--- src/rtl/sweep_pkg.sv ---
// rtl/sweep_pkg.sv - shared mode and direction encodings for the sweep generator
package sweep_pkg;

  localparam logic [1:0] MODE_SAW     = 2'd0;
  localparam logic [1:0] MODE_TRI     = 2'd1;
  localparam logic [1:0] MODE_HOLD    = 2'd2;
  localparam logic [1:0] MODE_ONESHOT = 2'd3;

  typedef enum logic {
    DIR_UP = 1'b0,
    DIR_DN = 1'b1
  } dir_e;

endpackage

--- src/rtl/sweep_channel.sv ---
// rtl/sweep_channel.sv - one sweep channel: fixed-point accumulator, direction, done flag, mode logic
module sweep_channel
  import sweep_pkg::*;
#(
  parameter int WIDTH = 16,
  parameter int FRAC  = 16
) (
  input  logic                     clk_i,
  input  logic                     rst_ni,
  input  logic                     on_i,
  input  logic                     sync_i,
  input  logic                     tick_i,
  input  logic [1:0]               mode_i,
  input  logic signed [WIDTH-1:0]  min_i,
  input  logic signed [WIDTH-1:0]  max_i,
  input  logic [WIDTH+FRAC-1:0]    step_i,
  output logic signed [WIDTH-1:0]  sample_o,
  output logic                     wrap_o,
  output logic                     done_o
);

  localparam int AW = WIDTH + FRAC;
  // Two guard bits keep acc+step and acc-step exact for any unsigned step.
  localparam int CW = AW + 2;

  logic signed [AW-1:0] acc_q, acc_d;
  dir_e                 dir_q, dir_d;
  logic                 done_q, done_d;
  logic                 wrap_q, wrap_d;

  logic signed [AW-1:0] min_a, max_a;
  logic signed [CW-1:0] acc_x, min_x, max_x, step_x, up_x, dn_x;

  assign min_a  = {min_i, {FRAC{1'b0}}};
  assign max_a  = {max_i, {FRAC{1'b0}}};
  assign min_x  = {{2{min_i[WIDTH-1]}}, min_i, {FRAC{1'b0}}};
  assign max_x  = {{2{max_i[WIDTH-1]}}, max_i, {FRAC{1'b0}}};
  assign acc_x  = {{2{acc_q[AW-1]}}, acc_q};
  assign step_x = {2'b00, step_i};
  assign up_x   = acc_x + step_x;
  assign dn_x   = acc_x - step_x;

  always_comb begin
    acc_d  = acc_q;
    dir_d  = dir_q;
    done_d = done_q;
    wrap_d = 1'b0;
    if (!on_i || sync_i) begin
      acc_d  = min_a;
      dir_d  = DIR_UP;
      done_d = 1'b0;
    end else if (min_i >= max_i) begin
      acc_d = min_a;
    end else if (tick_i && !done_q && (step_i != '0)) begin
      case (mode_i)
        MODE_SAW: begin
          if (up_x > max_x) begin
            acc_d  = min_a;
            wrap_d = 1'b1;
          end else begin
            acc_d = up_x[AW-1:0];
          end
        end
        MODE_TRI: begin
          if (dir_q == DIR_UP) begin
            if (up_x >= max_x) begin
              acc_d = max_a;
              dir_d = DIR_DN;
            end else begin
              acc_d = up_x[AW-1:0];
            end
          end else begin
            if (dn_x <= min_x) begin
              acc_d  = min_a;
              dir_d  = DIR_UP;
              wrap_d = 1'b1;
            end else begin
              acc_d = dn_x[AW-1:0];
            end
          end
        end
        MODE_HOLD: begin
          acc_d = min_a;
        end
        MODE_ONESHOT: begin
          if (up_x >= max_x) begin
            acc_d  = max_a;
            done_d = 1'b1;
            wrap_d = 1'b1;
          end else begin
            acc_d = up_x[AW-1:0];
          end
        end
        default: acc_d = acc_q;
      endcase
    end
  end

  always_ff @(posedge clk_i) begin
    if (!rst_ni) begin
      acc_q  <= '0;
      dir_q  <= DIR_UP;
      done_q <= 1'b0;
      wrap_q <= 1'b0;
    end else begin
      acc_q  <= acc_d;
      dir_q  <= dir_d;
      done_q <= done_d;
      wrap_q <= wrap_d;
    end
  end

  assign sample_o = acc_q[AW-1 -: WIDTH];
  assign wrap_o   = wrap_q;
  assign done_o   = done_q;

endmodule

--- src/rtl/sweep_gen_multi.sv ---
// rtl/sweep_gen_multi.sv - multi-channel ramp/waveform generator: shared prescaler plus NCH channels
module sweep_gen_multi
  import sweep_pkg::*;
#(
  parameter int NCH   = 2,
  parameter int WIDTH = 16,
  parameter int FRAC  = 16,
  parameter int PRE_W = 8
) (
  input  logic                        clk_in,
  input  logic                        rst_n_in,
  input  logic [NCH-1:0]              on_in,
  input  logic                        sync_in,
  input  logic [PRE_W-1:0]            prescale_in,
  input  logic [2*NCH-1:0]            mode_in,
  input  logic [WIDTH*NCH-1:0]        minval_in,
  input  logic [WIDTH*NCH-1:0]        maxval_in,
  input  logic [(WIDTH+FRAC)*NCH-1:0] stepsize_in,
  output logic [WIDTH*NCH-1:0]        signal_out,
  output logic                        tick_out,
  output logic [NCH-1:0]              wrap_out,
  output logic [NCH-1:0]              done_out
);

  localparam int AW = WIDTH + FRAC;

  logic [PRE_W-1:0] count_q, count_d;
  logic             tick_q, tick_d;

  // A prescale lowered below the count only matches again after the counter wraps.
  always_comb begin
    count_d = count_q + PRE_W'(1);
    tick_d  = 1'b0;
    if (sync_in) begin
      count_d = '0;
    end else if (count_q == prescale_in) begin
      count_d = '0;
      tick_d  = 1'b1;
    end
  end

  always_ff @(posedge clk_in) begin
    if (!rst_n_in) begin
      count_q <= '0;
      tick_q  <= 1'b0;
    end else begin
      count_q <= count_d;
      tick_q  <= tick_d;
    end
  end

  assign tick_out = tick_q;

  for (genvar c = 0; c < NCH; c++) begin : g_ch
    sweep_channel #(
      .WIDTH (WIDTH),
      .FRAC  (FRAC)
    ) u_ch (
      .clk_i    (clk_in),
      .rst_ni   (rst_n_in),
      .on_i     (on_in[c]),
      .sync_i   (sync_in),
      .tick_i   (tick_d),
      .mode_i   (mode_in[2*c +: 2]),
      .min_i    (minval_in[c*WIDTH +: WIDTH]),
      .max_i    (maxval_in[c*WIDTH +: WIDTH]),
      .step_i   (stepsize_in[c*AW +: AW]),
      .sample_o (signal_out[c*WIDTH +: WIDTH]),
      .wrap_o   (wrap_out[c]),
      .done_o   (done_out[c])
    );
  end

endmodule

--- config.mk ---
export PLATFORM = ihp-sg13g2
export DESIGN_NAME = sweep_gen_multi
export DESIGN_NICKNAME = d
export VERILOG_FILES = /design/src/rtl/sweep_pkg.sv /design/src/rtl/sweep_channel.sv /design/src/rtl/sweep_gen_multi.sv
export SDC_FILE = /design/constraint.sdc
export NUM_CORES = 1
export LEC_CHECK = 0
export BUFFER_PORTS_ARGS = -buffer_cell sg13g2_buf_2
export CORE_MARGIN = 30
export CORE_UTILIZATION = 55
export DETAILED_ROUTE_END_ITERATION = 12
export PLACE_DENSITY = 0.84
export SLEW_MARGIN = 20
export SYNTH_ARGS = -nofsm -noshare
export SYNTH_HDL_FRONTEND = slang
export SYNTH_SLANG_ARGS = --single-unit
--- constraint.sdc ---
create_clock -name clk_in -period 3.8 [get_ports clk_in]
set_input_delay 0.19 -clock clk_in [delete_from_list [all_inputs] [get_ports clk_in]]
set_output_delay 0.19 -clock clk_in [all_outputs]
set_load 0.005 [all_outputs]
---- Word level (Yosys, flattened, before mapping) ----
Cells that the tools add are included.
storage, ports and cells
  bits of input ports ..................... 145
  bits in registers ....................... 79
  output and inout bits ................... 37
operators by class
  equal/unequal tests ..................... 7
  reduce and logical (&&, ||, !) cells .... 27
  $lt $le $gt $ge ......................... 8
  mux-type cells .......................... 32
  add/sub/neg operators ................... 5
  bitwise logic cells ..................... 5
operators by type and width
  cell                   number
  $mux W32               14
  $pmux W32 S4           2
  $add A32 B33 Y34       2
  $ge A34 B32 Y1         2
  $gt A34 B32 Y1         2
  $le A34 B32 Y1         2
  $sub A32 B33 Y34       2
  $reduce_bool A32 Y1    2
  $ge A16 B16 Y1         2
  $mux W1                14
  $reduce_or A3 Y1       3
  $add A8 B1 Y8 const B  1
  $eq A2 B2 Y1 const B   4
  $eq A8 B8 Y1           1
  $reduce_and A4 Y1      2
  $reduce_or A4 Y1       2
  $pmux W1 S3            2
  $reduce_and A3 Y1      2
  $reduce_bool A3 Y1     2
  $not A1 Y1             5
  $eq A2 B1 Y1 const B   2
  $logic_and A1 B1 Y1    4
  $logic_not A1 Y1       4
  $logic_not A2 Y1       2
  other kinds (2)        4

---- Longest topological paths before layout ----
Gate-level depths: netlist of the first run.
  depth in word-level cells ............... 8
  gate-level depth with buffers ........... 31
  mapped depth without buffers ............ 20

---- Cells and area by module ----
A second synthesis of the first run with hierarchy kept.
second synthesis, totals
  cell total of the unflattened synthesis .. 3201
  area total of the unflattened synthesis .. 34728.4 um^2
modules (own cells, without submodules)
  module           area each (um^2)  cells an instance  instances
  sweep_channel    16912.4           1577               2
  sweep_gen_multi  903.6             47                 1

---- Worst setup path after synthesis of the first run ----
OpenSTA, ideal clock, no wires.
  path kind ............................... reg-to-reg
  start point ............................. reg g_ch[1].u_ch.acc_q[7]
  end point ............................... reg g_ch[1].u_ch.acc_q[26]
  cell stages (with the launch flop) ...... 30
  slack ................................... 0.479 ns
  library setup time ...................... 0.119 ns
  arrival ................................. 3.202 ns
  clock period less this slack ............ 3.321 ns
  cells stage by stage .................... dfrbpq_1 buf_8 nand2b_2 buf_8 a221oi_1 a21oi_2 a221oi_1 a21o_2 buf_8 and3_2 buf_8 o21ai_1 a221oi_1 buf_2 xor2_1 a221oi_1 and2_1 a221oi_1 a21o_1 and3_2 buf_4 a21oi_2 nor3_2 buf_8 or2_1 buf_8 buf_16 nand2_2 a221oi_1 nand2b_1
on the way
  word-level cells in the longest chain between the ends .. 8
  elaborated cells on any way between the ends .. 13
  classes of those cells .................. add/sub (2); order compare (3); mux (8)
ends and longest elaborated chain
  item                                                         RTL line                                                       RTL
  from (decl)                                                  sweep_channel.sv:26                                            logic signed [AW-1:0] acc_q, acc_d;
  from (signal assigned)                                       sweep_channel.sv:101                                           acc_q <= '0;
  from (signal assigned)                                       sweep_channel.sv:106                                           acc_q <= acc_d;
  $add A32 B33 Y34 / $sub A32 B33 Y34 (equally long branches)  sweep_channel.sv:40, sweep_channel.sv:41
  $ge A34 B32 Y1 / $le A34 B32 Y1 (equally long branches)      sweep_channel.sv:66, sweep_channel.sv:86, sweep_channel.sv:73
  $mux W32 (on tied branches)                                  sweep_channel.sv:66, sweep_channel.sv:86, sweep_channel.sv:73
  $mux W32                                                     sweep_channel.sv:65                                            if (dir_q == DIR_UP) begin
  $pmux W32 S4 (*)                                             sweep_channel.sv:55                                            case (mode_i)
  $mux W32 (*)                                                 sweep_channel.sv:54                                            end else if (tick_i && !done_q && (step_i != '0)) begin
  $mux W32 (*)                                                 sweep_channel.sv:52                                            end else if (min_i >= max_i) begin
  $mux W32 (*)                                                 sweep_channel.sv:48                                            if (!on_i || sync_i) begin
Every way passes the cells marked *; elsewhere a longest branch is shown, timed or not. The select of a mux whose other input is x is not followed.
A chain may end at the register's enable or synchronous reset.

---- Worst setup path after layout of the first run ----
  start point ............................. reg g_ch[1].u_ch.acc_q[13]
  end point ............................... reg g_ch[1].u_ch.acc_q[23]
The elaborated chain is that of the path after synthesis.

==> results of run 1 <==
-- flip-flops by register name, summed over array words and instances, names as in the netlist --
name and count:
g_ch.u_ch.dir_q 2, g_ch.u_ch.wrap_o 2, g_ch.u_ch.acc_q 64, g_ch.u_ch.done_o 2
count_q 8, tick_out 1
-- final cells by class --
type	instances	area (um2)	area share, %
multi-input cells	2317	23700	70.3
repair buffers	476	3940	11.7
flip-flops and latches	79	3880	11.5
inverters	152	833	2.48
clock buffers	17	749	2.23
tie cells	79	573	1.70
clock inverters	1	5.44	0.0162
-- worst max-delay path: cells and delay by family (launching register included) --
family	cells	cell delay [ns]
AOI/OAI and AO/OA	12	1.83
DFF	1	0.22
muxes	1	0.19
buffers and inverters	5	0.63
and+or+nand+nor	5	0.73
-- cell usage after synthesis, types with 50 or more instances --
cell / instances
nor4_1: 59
xnor2_1: 124
a22oi_1: 69
nor2_1: 248
nand4_1: 54
xor2_1: 75
or2_1: 57
a221oi_1: 132
a21oi_1: 197
nand2b_1: 131
a21o_1: 78
nand3_1: 105
o21ai_1: 251
buf_4: 50
buf_1: 258
nor2b_1: 97
inv_1: 149
dfrbpq_1: 79
buf_2: 106
nand2_1: 284
and2_1: 74
nor3_1: 93
-- repair_timing --
item	CTS	global route
setup buffers	4	66
resized for setup	0	41
endpoints found under the setup margin	26	64
pin swaps	2	60
-- per-stage QoR --
| step | worst slack, ns | hold WS [ns] | TNS (ns) | total power [mW] | util [%] |
|---|---|---|---|---|---|
| after floorplan | 0.479 | 0.276 | 0 | 2.28 | - |
| after global placement | 0.0186 | 0.291 | 0 | 2.50 | 54.7 |
| after CTS | 0.00630 | 0.0197 | 0 | 3.53 | 56.1 |
| after detailed placement | -0.0853 | 0.308 | -0.961 | 2.55 | 54.7 |
| after global routing | -0.0910 | 0.0237 | -0.671 | 3.75 | 57.3 |
| final | 0.0729 | 0.0482 | 0 | 3.60 | 57.3 |
-- power groups by stage --
stage / sequential (mW) / clock (mW) / combinational [mW]
after floorplan: 1.17 / 0 / 1.10
after CTS: 1.19 / 0.979 / 1.36
final: 1.19 / 0.965 / 1.45
after detailed placement: 1.20 / 0 / 1.35
after global placement: 1.20 / 0 / 1.30
after global routing: 1.19 / 1.01 / 1.55
-- worst min path at each step --
stage	startpoint	end	cells past startpoint
4_1_cts	maxval_in[5]	g_ch[0].u_ch.acc_q[21]	3
5_1_grt	maxval_in[5]	g_ch[0].u_ch.acc_q[21]	3
6_report	maxval_in[5]	g_ch[0].u_ch.acc_q[21]	3
3_3_place_gp	g_ch[1].u_ch.dir_q	g_ch[1].u_ch.dir_q	2
3_5_place_dp	g_ch[1].u_ch.dir_q	g_ch[1].u_ch.dir_q	2
2_1_floorplan	g_ch[1].u_ch.dir_q	g_ch[1].u_ch.dir_q	2
-- cell families (layout without fill, tap and decap cells) --
family                    after synthesis  in the layout
DFF                                    79             79
and+or+nand+nor                      1343           1343
other                                   1             79
muxes                                  31             31
xor gates and xnor gates              199            199
AOI/OAI and AO/OA                     744            744
buffers and inverters                 597            646
-- per-layer routing --
metal	wire (um)	global-route usage, %	vias up
Metal5	957	0.0810	-
Metal4	14900	2.72	108
Metal3	38500	18.8	1982
Metal2	39400	29.9	10100
Metal1	-	-	10400
==> summary.md, run 1 <==
| Metric | Value |
|---|---|
| Starting density of the core | 55.5% |
| Crit-path max FO | 7 |
| CTS H-tree depth | 4 |
| Largest cells by area after synthesis | dfrbpq_1 (12%), o21ai_1 (7.0%), nand2_1 (6.3%) |
| Commonest non-fill, non-tap cell in the layout | nand2_1 |
| Top-area cell type share of the netlist area | roughly an eighth |
| Post-DP HPWL | 77.5 mm |
| Post-Route WL | 93.8 mm |
| Total grt overflow | 0 |
| Post-DRT Antenna Nets | 0 |
| Crit path time final | 3.73 ns |
| Rows | 64 |
| CP max stage cell | a221oi_1 |
| Leak | 1730 nW |
| Ys flop type | dfrbpq_1 |
| Die ar. | 92,100 um2 |
| Clock skew | ~0.0051 ns |
| Final Non-Filler Cells | 3,121 |
| Tapcells | 0 |
| Critical path class | reg2reg |
| Slew HR | 80.7% |
| All-Layer GR Usage | 12.5% |
| Leading area contributor after synthesis | dfrbpq_1 |
| Non-Filler Cell Area, Final | 33,600 um2 |
| Worst hold path class | in2reg |
| Vias in the first global route | 19,900 |
| MaxCap Viol Count | 0 |
| Reg2reg start | g_ch[1].u_ch.acc_q[13] |
| Flop2flop setup slack | 0.07 ns |
| Reg2reg path depth | 23 |
| Clock Latency Late Sink | around 0.31 ns |
| Sequential share of the synthesized area | a little under an eighth |
| Combinational Power Share | 40.2% |
| Maximum number of pins on one net before global-route repair | 17 |
| Placed insts | 3,033 |
| Fill count | 3,380 |
| R2R Path End | g_ch[1].u_ch.acc_q[23] |
| DP Area | 32,100 um2 |
| Final Cycle Share | 98.1% |
| Most common cell on crit path | a221oi_1 |
| Failing checks | fanout limit |
| Synthesis-to-layout area growth | 3.13% |
| Worst Tran Pin Value | 0.484 ns |
| F_max | 268 MHz |
| Final Hold Viols | 0 |
| Gp weighted congestion | around 0.6 |
| Simple-gate portion of the synthesized area | 37.0% |
| # IOs | 182 |
| Status | complete, but fails checks |
| Sink Count | 79 |
| Yosys cell types | 42 |
| Core ar. | 58,800 um2 |
| Clock-pin slew on the worst setup and hold paths | 0.03 ns |
| Mux cell area share after synthesis | around 1.8% |
| Compound-Gate Fraction of Synth Area | about a quarter |
| Initial antenna violation count | 0 |
| Vias per cell | 7.25 |
| Die span in x | 304 um |
| Critical Path Source | g_ch[1].u_ch.acc_q[13] |
| CTS buffer count | 17 |
| # hold bufs at CTS | 0 |
| CP endpoint kind | flop |
| Largest family of logic cells by synthesized area | simple AND/OR/NAND/NOR gates |
| Arrival @ worst endpoint | 3.90 ns |
| Final nets | ~3,300 |
| Req. time, crit path | 3.97 ns |
| Router iterations before antenna repair | 5 |
| Switching power | between 1 and 1.5 mW |
| Clock Power Share | 26.8% |
| # setup viols final | 0 |
| Yosys warning count | 1 |
| Max-fanout violation count | 1 |
| Remaining routing DRC violations | 0 |
| CTS tree | done |
| Share of layout cells above drive strength 1 | 10.6% |
| XOR/XNOR Fraction of Synth Area | approximately 8.9% |
| Seq pwr share | 33.0% |
| Cells after synthesis | between 2,000 and 3,000 |
| Worst VDD drop | just under 2 mV |
| Root buffer cell | buf_8 |
| Fin. max-slew vios | 0 |
| Worst Setup Start Kind | flop |
| P per Cell Area | 107 nW/um2 |
| Vias | 22,600 |
| First-pass GRT wire length | 138 mm |
| Sw Share | 35.0% |
| Port-buffer cells | 181 |
| Commonest non-fill, non-tap cells in the layout | nand2_1 (283), o21ai_1 (251), nor2_1 (247), buf_1 (247), buf_2 (219) |
| DR WL/cell | 30.1 um |
| Initial drt markers | 2,554 |
| Post-Syn Area | about 33,000 um2 |
| Clk buf depth | 2 |
| Internal | 2.34 mW |
| Chip height | 304 um |
| Worst setup endpoint | g_ch[1].u_ch.acc_q[23] |
| Max stage delay on crit path | 0.23 ns |
| Ant. Diodes | 0 |
| #FFs+latches synth | 79 |
| CP Cell Sequence | buf_1 > a221oi_1 > a221oi_1 > buf_2 > a21o_1 > a221oi_1 > buf_4 > nand3_1 > and2_1 > a221oi_1 > or3_1 > buf_1 > mux2_1 > o21ai_1 > nand3b_1 > o21ai_1 > o21ai_1 > and3_2 > buf_4 > a221oi_1 > o21ai_1 > o21ai_1 > a221oi_1 |
| Syn avg cell area | ~11 um2 |
Note: power is estimated with default switching activity, not from simulation.
==> inputs of run 2 (changes only) <==
--- a/config.mk
+++ b/config.mk
@@ -10,6 +10,7 @@
 export CORE_UTILIZATION = 55
 export DETAILED_ROUTE_END_ITERATION = 12
 export PLACE_DENSITY = 0.84
+export SETUP_SLACK_MARGIN = 0.15
 export SLEW_MARGIN = 20
 export SYNTH_ARGS = -nofsm -noshare
 export SYNTH_HDL_FRONTEND = slang
==> summary.md, run 2 (synthesis results as in run 1) <==
| Metric | Value |
|---|---|
| DP Area | 32,100 um2 (unchanged) |
| Clock-pin slew on the worst setup and hold paths | 0.03 ns (about the same) |
| Root buffer cell | buf_8 (unchanged) |
| Reg2reg start | g_ch[1].u_ch.acc_q[13] (unchanged) |
| Max-fanout violation count | 1 (unchanged) |
| Core ar. | 58,800 um2 (unchanged) |
| Maximum number of pins on one net before global-route repair | 17 (unchanged) |
| Slew HR | 80.4% (was 80.7%) |
| Post-DP HPWL | 77.5 mm (unchanged) |
| Worst VDD drop | 1.73 mV (was 1.95 mV) |
| Total grt overflow | 0 (unchanged) |
| Post-Route WL | 95.8 mm (was 93.8 mm) |
| Router iterations before antenna repair | 5 (unchanged) |
| Failing checks | fanout limit (unchanged) |
| Initial drt markers | 2,844 (was 2,554) |
| Final Hold Viols | 0 (unchanged) |
| DR WL/cell | 30.1 um (about the same) |
| Clock Latency Late Sink | 0.31 ns (about the same) |
| R2R Path End | g_ch[1].u_ch.acc_q[27] (was g_ch[1].u_ch.acc_q[23]) |
| Tapcells | 0 (unchanged) |
| Fin. max-slew vios | 0 (unchanged) |
| MaxCap Viol Count | 0 (unchanged) |
| Remaining routing DRC violations | 0 (unchanged) |
| Gp weighted congestion | 0.600 (unchanged) |
| Worst hold start | maxval_in[5] (unchanged) |
| DR WL Metal4 | 15.5 mm (was 14.9 mm) |
| F_max | 271 MHz (was 268 MHz) |
| Commonest non-fill, non-tap cell in the layout | buf_1 (was nand2_1) |
| Vias | 23,100 (was 22,600) |
| Die ar. | 92,100 um2 (unchanged) |
| First-pass GRT wire length | 138 mm (about the same) |
| CTS H-tree depth | 4 (unchanged) |
| RSZ-0062 raised after global routing | yes |
| Reg with most FFs | g_ch.u_ch.acc_q (unchanged) |
| CP endpoint kind | flop (unchanged) |
| Status | complete, but fails checks (unchanged) |
| Chip height | 304 um (unchanged) |
| Initial antenna violation count | 0 (unchanged) |
| Largest register FFs | 64 (unchanged) |
| Worst Tran Pin Value | 0.491 ns (was 0.484 ns) |
| Crit-path max FO | 7 (unchanged) |
| Leak | 1700 nW (was 1730 nW) |
| Req. time, crit path | 3.94 ns (was 3.97 ns) |
| Commonest non-fill, non-tap cells in the layout | buf_1 (288), nand2_1 (280), o21ai_1 (251), nor2_1 (245), buf_2 (230) (was nand2_1 (283), o21ai_1 (251), nor2_1 (247), buf_1 (247), buf_2 (219)) |
| Port-buffer cells | 181 (unchanged) |
| Ant. Diodes | 0 (unchanged) |
| Regs by FF count | g_ch.u_ch.acc_q x64, count_q x8 (unchanged) |
| Vias in the first global route | 20,000 (was 19,900) |
| Worst hold slack | 0.0539 ns (was 0.0482 ns) |
| Clock skew | 0.00557 ns (was 0.00508 ns) |
| Crit path time final | 3.70 ns (was 3.73 ns) |
| Flop2flop setup slack | 0.10 ns (was 0.07 ns) |
| Clk buf depth | 2 (unchanged) |
| All-Layer GR Usage | 12.6% (was 12.5%) |
| Reg2reg path depth | 22 (was 23) |
| Starting density of the core | 55.5% (unchanged) |
| Metal2 wire length | 40.2 mm (was 39.4 mm) |
| Non-Filler Cell Area, Final | 34,500 um2 (was 33,600 um2) |
| Metal3 WL | 39.3 mm (was 38.5 mm) |
| # IOs | 182 (unchanged) |
| Final Cycle Share | 97.2% (was 98.1%) |
| Worst Setup Start Kind | flop (unchanged) |
| Share of layout cells above drive strength 1 | 12.7% (was 10.6%) |
| Worst hold path class | in2reg (unchanged) |
| Synthesis-to-layout area growth | 5.69% (was 3.13%) |
| Fill count | 3,307 (was 3,380) |
| Hold Crit Endpoint | g_ch[0].u_ch.acc_q[21] (unchanged) |
| Top Metal Used | Metal5 (unchanged) |
| Sink Count | 79 (unchanged) |
| CTS buffer count | 17 (unchanged) |
| CTS tree | done (unchanged) |
| Final nets | 3,333 (was 3,267) |
| Vias per cell | 7.24 (was 7.25) |
| Worst Hold Path Cells | 3 (unchanged) |
| Arrival @ worst endpoint | 3.83 ns (was 3.90 ns) |
| Post-DRT Antenna Nets | 0 (unchanged) |
| Rows | 64 (unchanged) |
| Critical path class | reg2reg (unchanged) |
| P per Cell Area | 106 nW/um2 (was 107 nW/um2) |
| # setup viols final | 0 (unchanged) |
| Die span in x | 304 um (unchanged) |
| # hold bufs at CTS | 0 (unchanged) |
-- run 2: cell types whose count changed in the layout (fill, tap and decap cells not counted), sizes merged --
cell,delta
buf,+66
-- run 2: metrics by stage --
| stage | utilization [%] | worst slack (ns) | setup TNS, ns | total power [mW] | instances |
|---|---|---|---|---|---|
| 2_1_floorplan | - | 0.479 | 0 | 2.28 | 3072 |
| 3_3_place_gp | 54.7 | 0.0186 | 0 | 2.50 | 3033 |
| 3_5_place_dp | 54.7 | -0.0853 | -0.961 | 2.55 | 3033 |
| 4_1_cts | 56.3 | 0.156 | 0 | 3.53 | 3069 |
| 5_1_grt | 58.7 | 0.00353 | 0 | 3.78 | 3187 |
| 6_report | 58.7 | 0.105 | 0 | 3.64 | 3187 |
-- run 2: repair_timing --
item                       in CTS  in global routing
resized for setup              10                108
setup buffers                  18                118
setup endpoints to repair      62                 65
pin swaps                      11                126
-- run 2: worst max path at each step --
| stage | from | end | slack (ns) |
|---|---|---|---|
| final | g_ch[1].u_ch.acc_q[13] | g_ch[1].u_ch.acc_q[27] | 0.10 |
| after global routing | g_ch[1].u_ch.acc_q[15] | g_ch[1].u_ch.acc_q[22] | 0.004 |
| after CTS | g_ch[1].u_ch.acc_q[13] | g_ch[1].u_ch.acc_q[27] | 0.16 |
| after global placement | stepsize_in[8] | g_ch[0].u_ch.acc_q[28] | 0.02 |
| after detailed placement | stepsize_in[9] | g_ch[0].u_ch.acc_q[28] | -0.09 |
| after floorplan | g_ch[1].u_ch.acc_q[7] | g_ch[1].u_ch.acc_q[26] | 0.48 |
-- run 2: layer usage --
metal | GRT usage, % | vias up
Metal1 | - | 10500
Metal2 | 30.0 | 10300
Metal3 | 18.9 | 2110
Metal4 | 2.80 | 104
Metal5 | 0.0810 | -
-- run 2: power breakdown --
| group | total (mW) | internal (mW) | switching [mW] |
|---|---|---|---|
| Clock | 0.967 | 0.632 | 0.333 |
| Sequential | 1.19 | 1.16 | 0.0299 |
| Combinational | 1.48 | 0.566 | 0.918 |
-- run 2: final cells by class --
cell class,count,area [um2],share of cell area [%]
Clock inverter,1,5.44,0.0158
Clock buffer,17,749,2.17
Multi-Input combinational cell,2317,23800,69.1
Sequential cell,79,3900,11.3
Tie cell,79,573,1.66
Inverter,152,836,2.43
Timing Repair Buffer,542,4590,13.3
-- run 2: critical path, cell delays in order (launching register included) --
cell and delay [ns]:
dfrbpq_2 0.21, buf_2 0.10, a221oi_1 0.22, a221oi_1 0.23
a21o_2 0.22, a221oi_1 0.16, buf_4 0.16, a221oi_1 0.11
buf_1 0.10, or3_1 0.15, and4_1 0.10, or3_1 0.19
buf_1 0.12, o21ai_1 0.13, nand4_1 0.17, o21ai_1 0.25
o21ai_1 0.14, buf_2 0.16, a21oi_1 0.11, a21oi_2 0.10
o21ai_1 0.07, nand2_1 0.08, a221oi_1 0.22
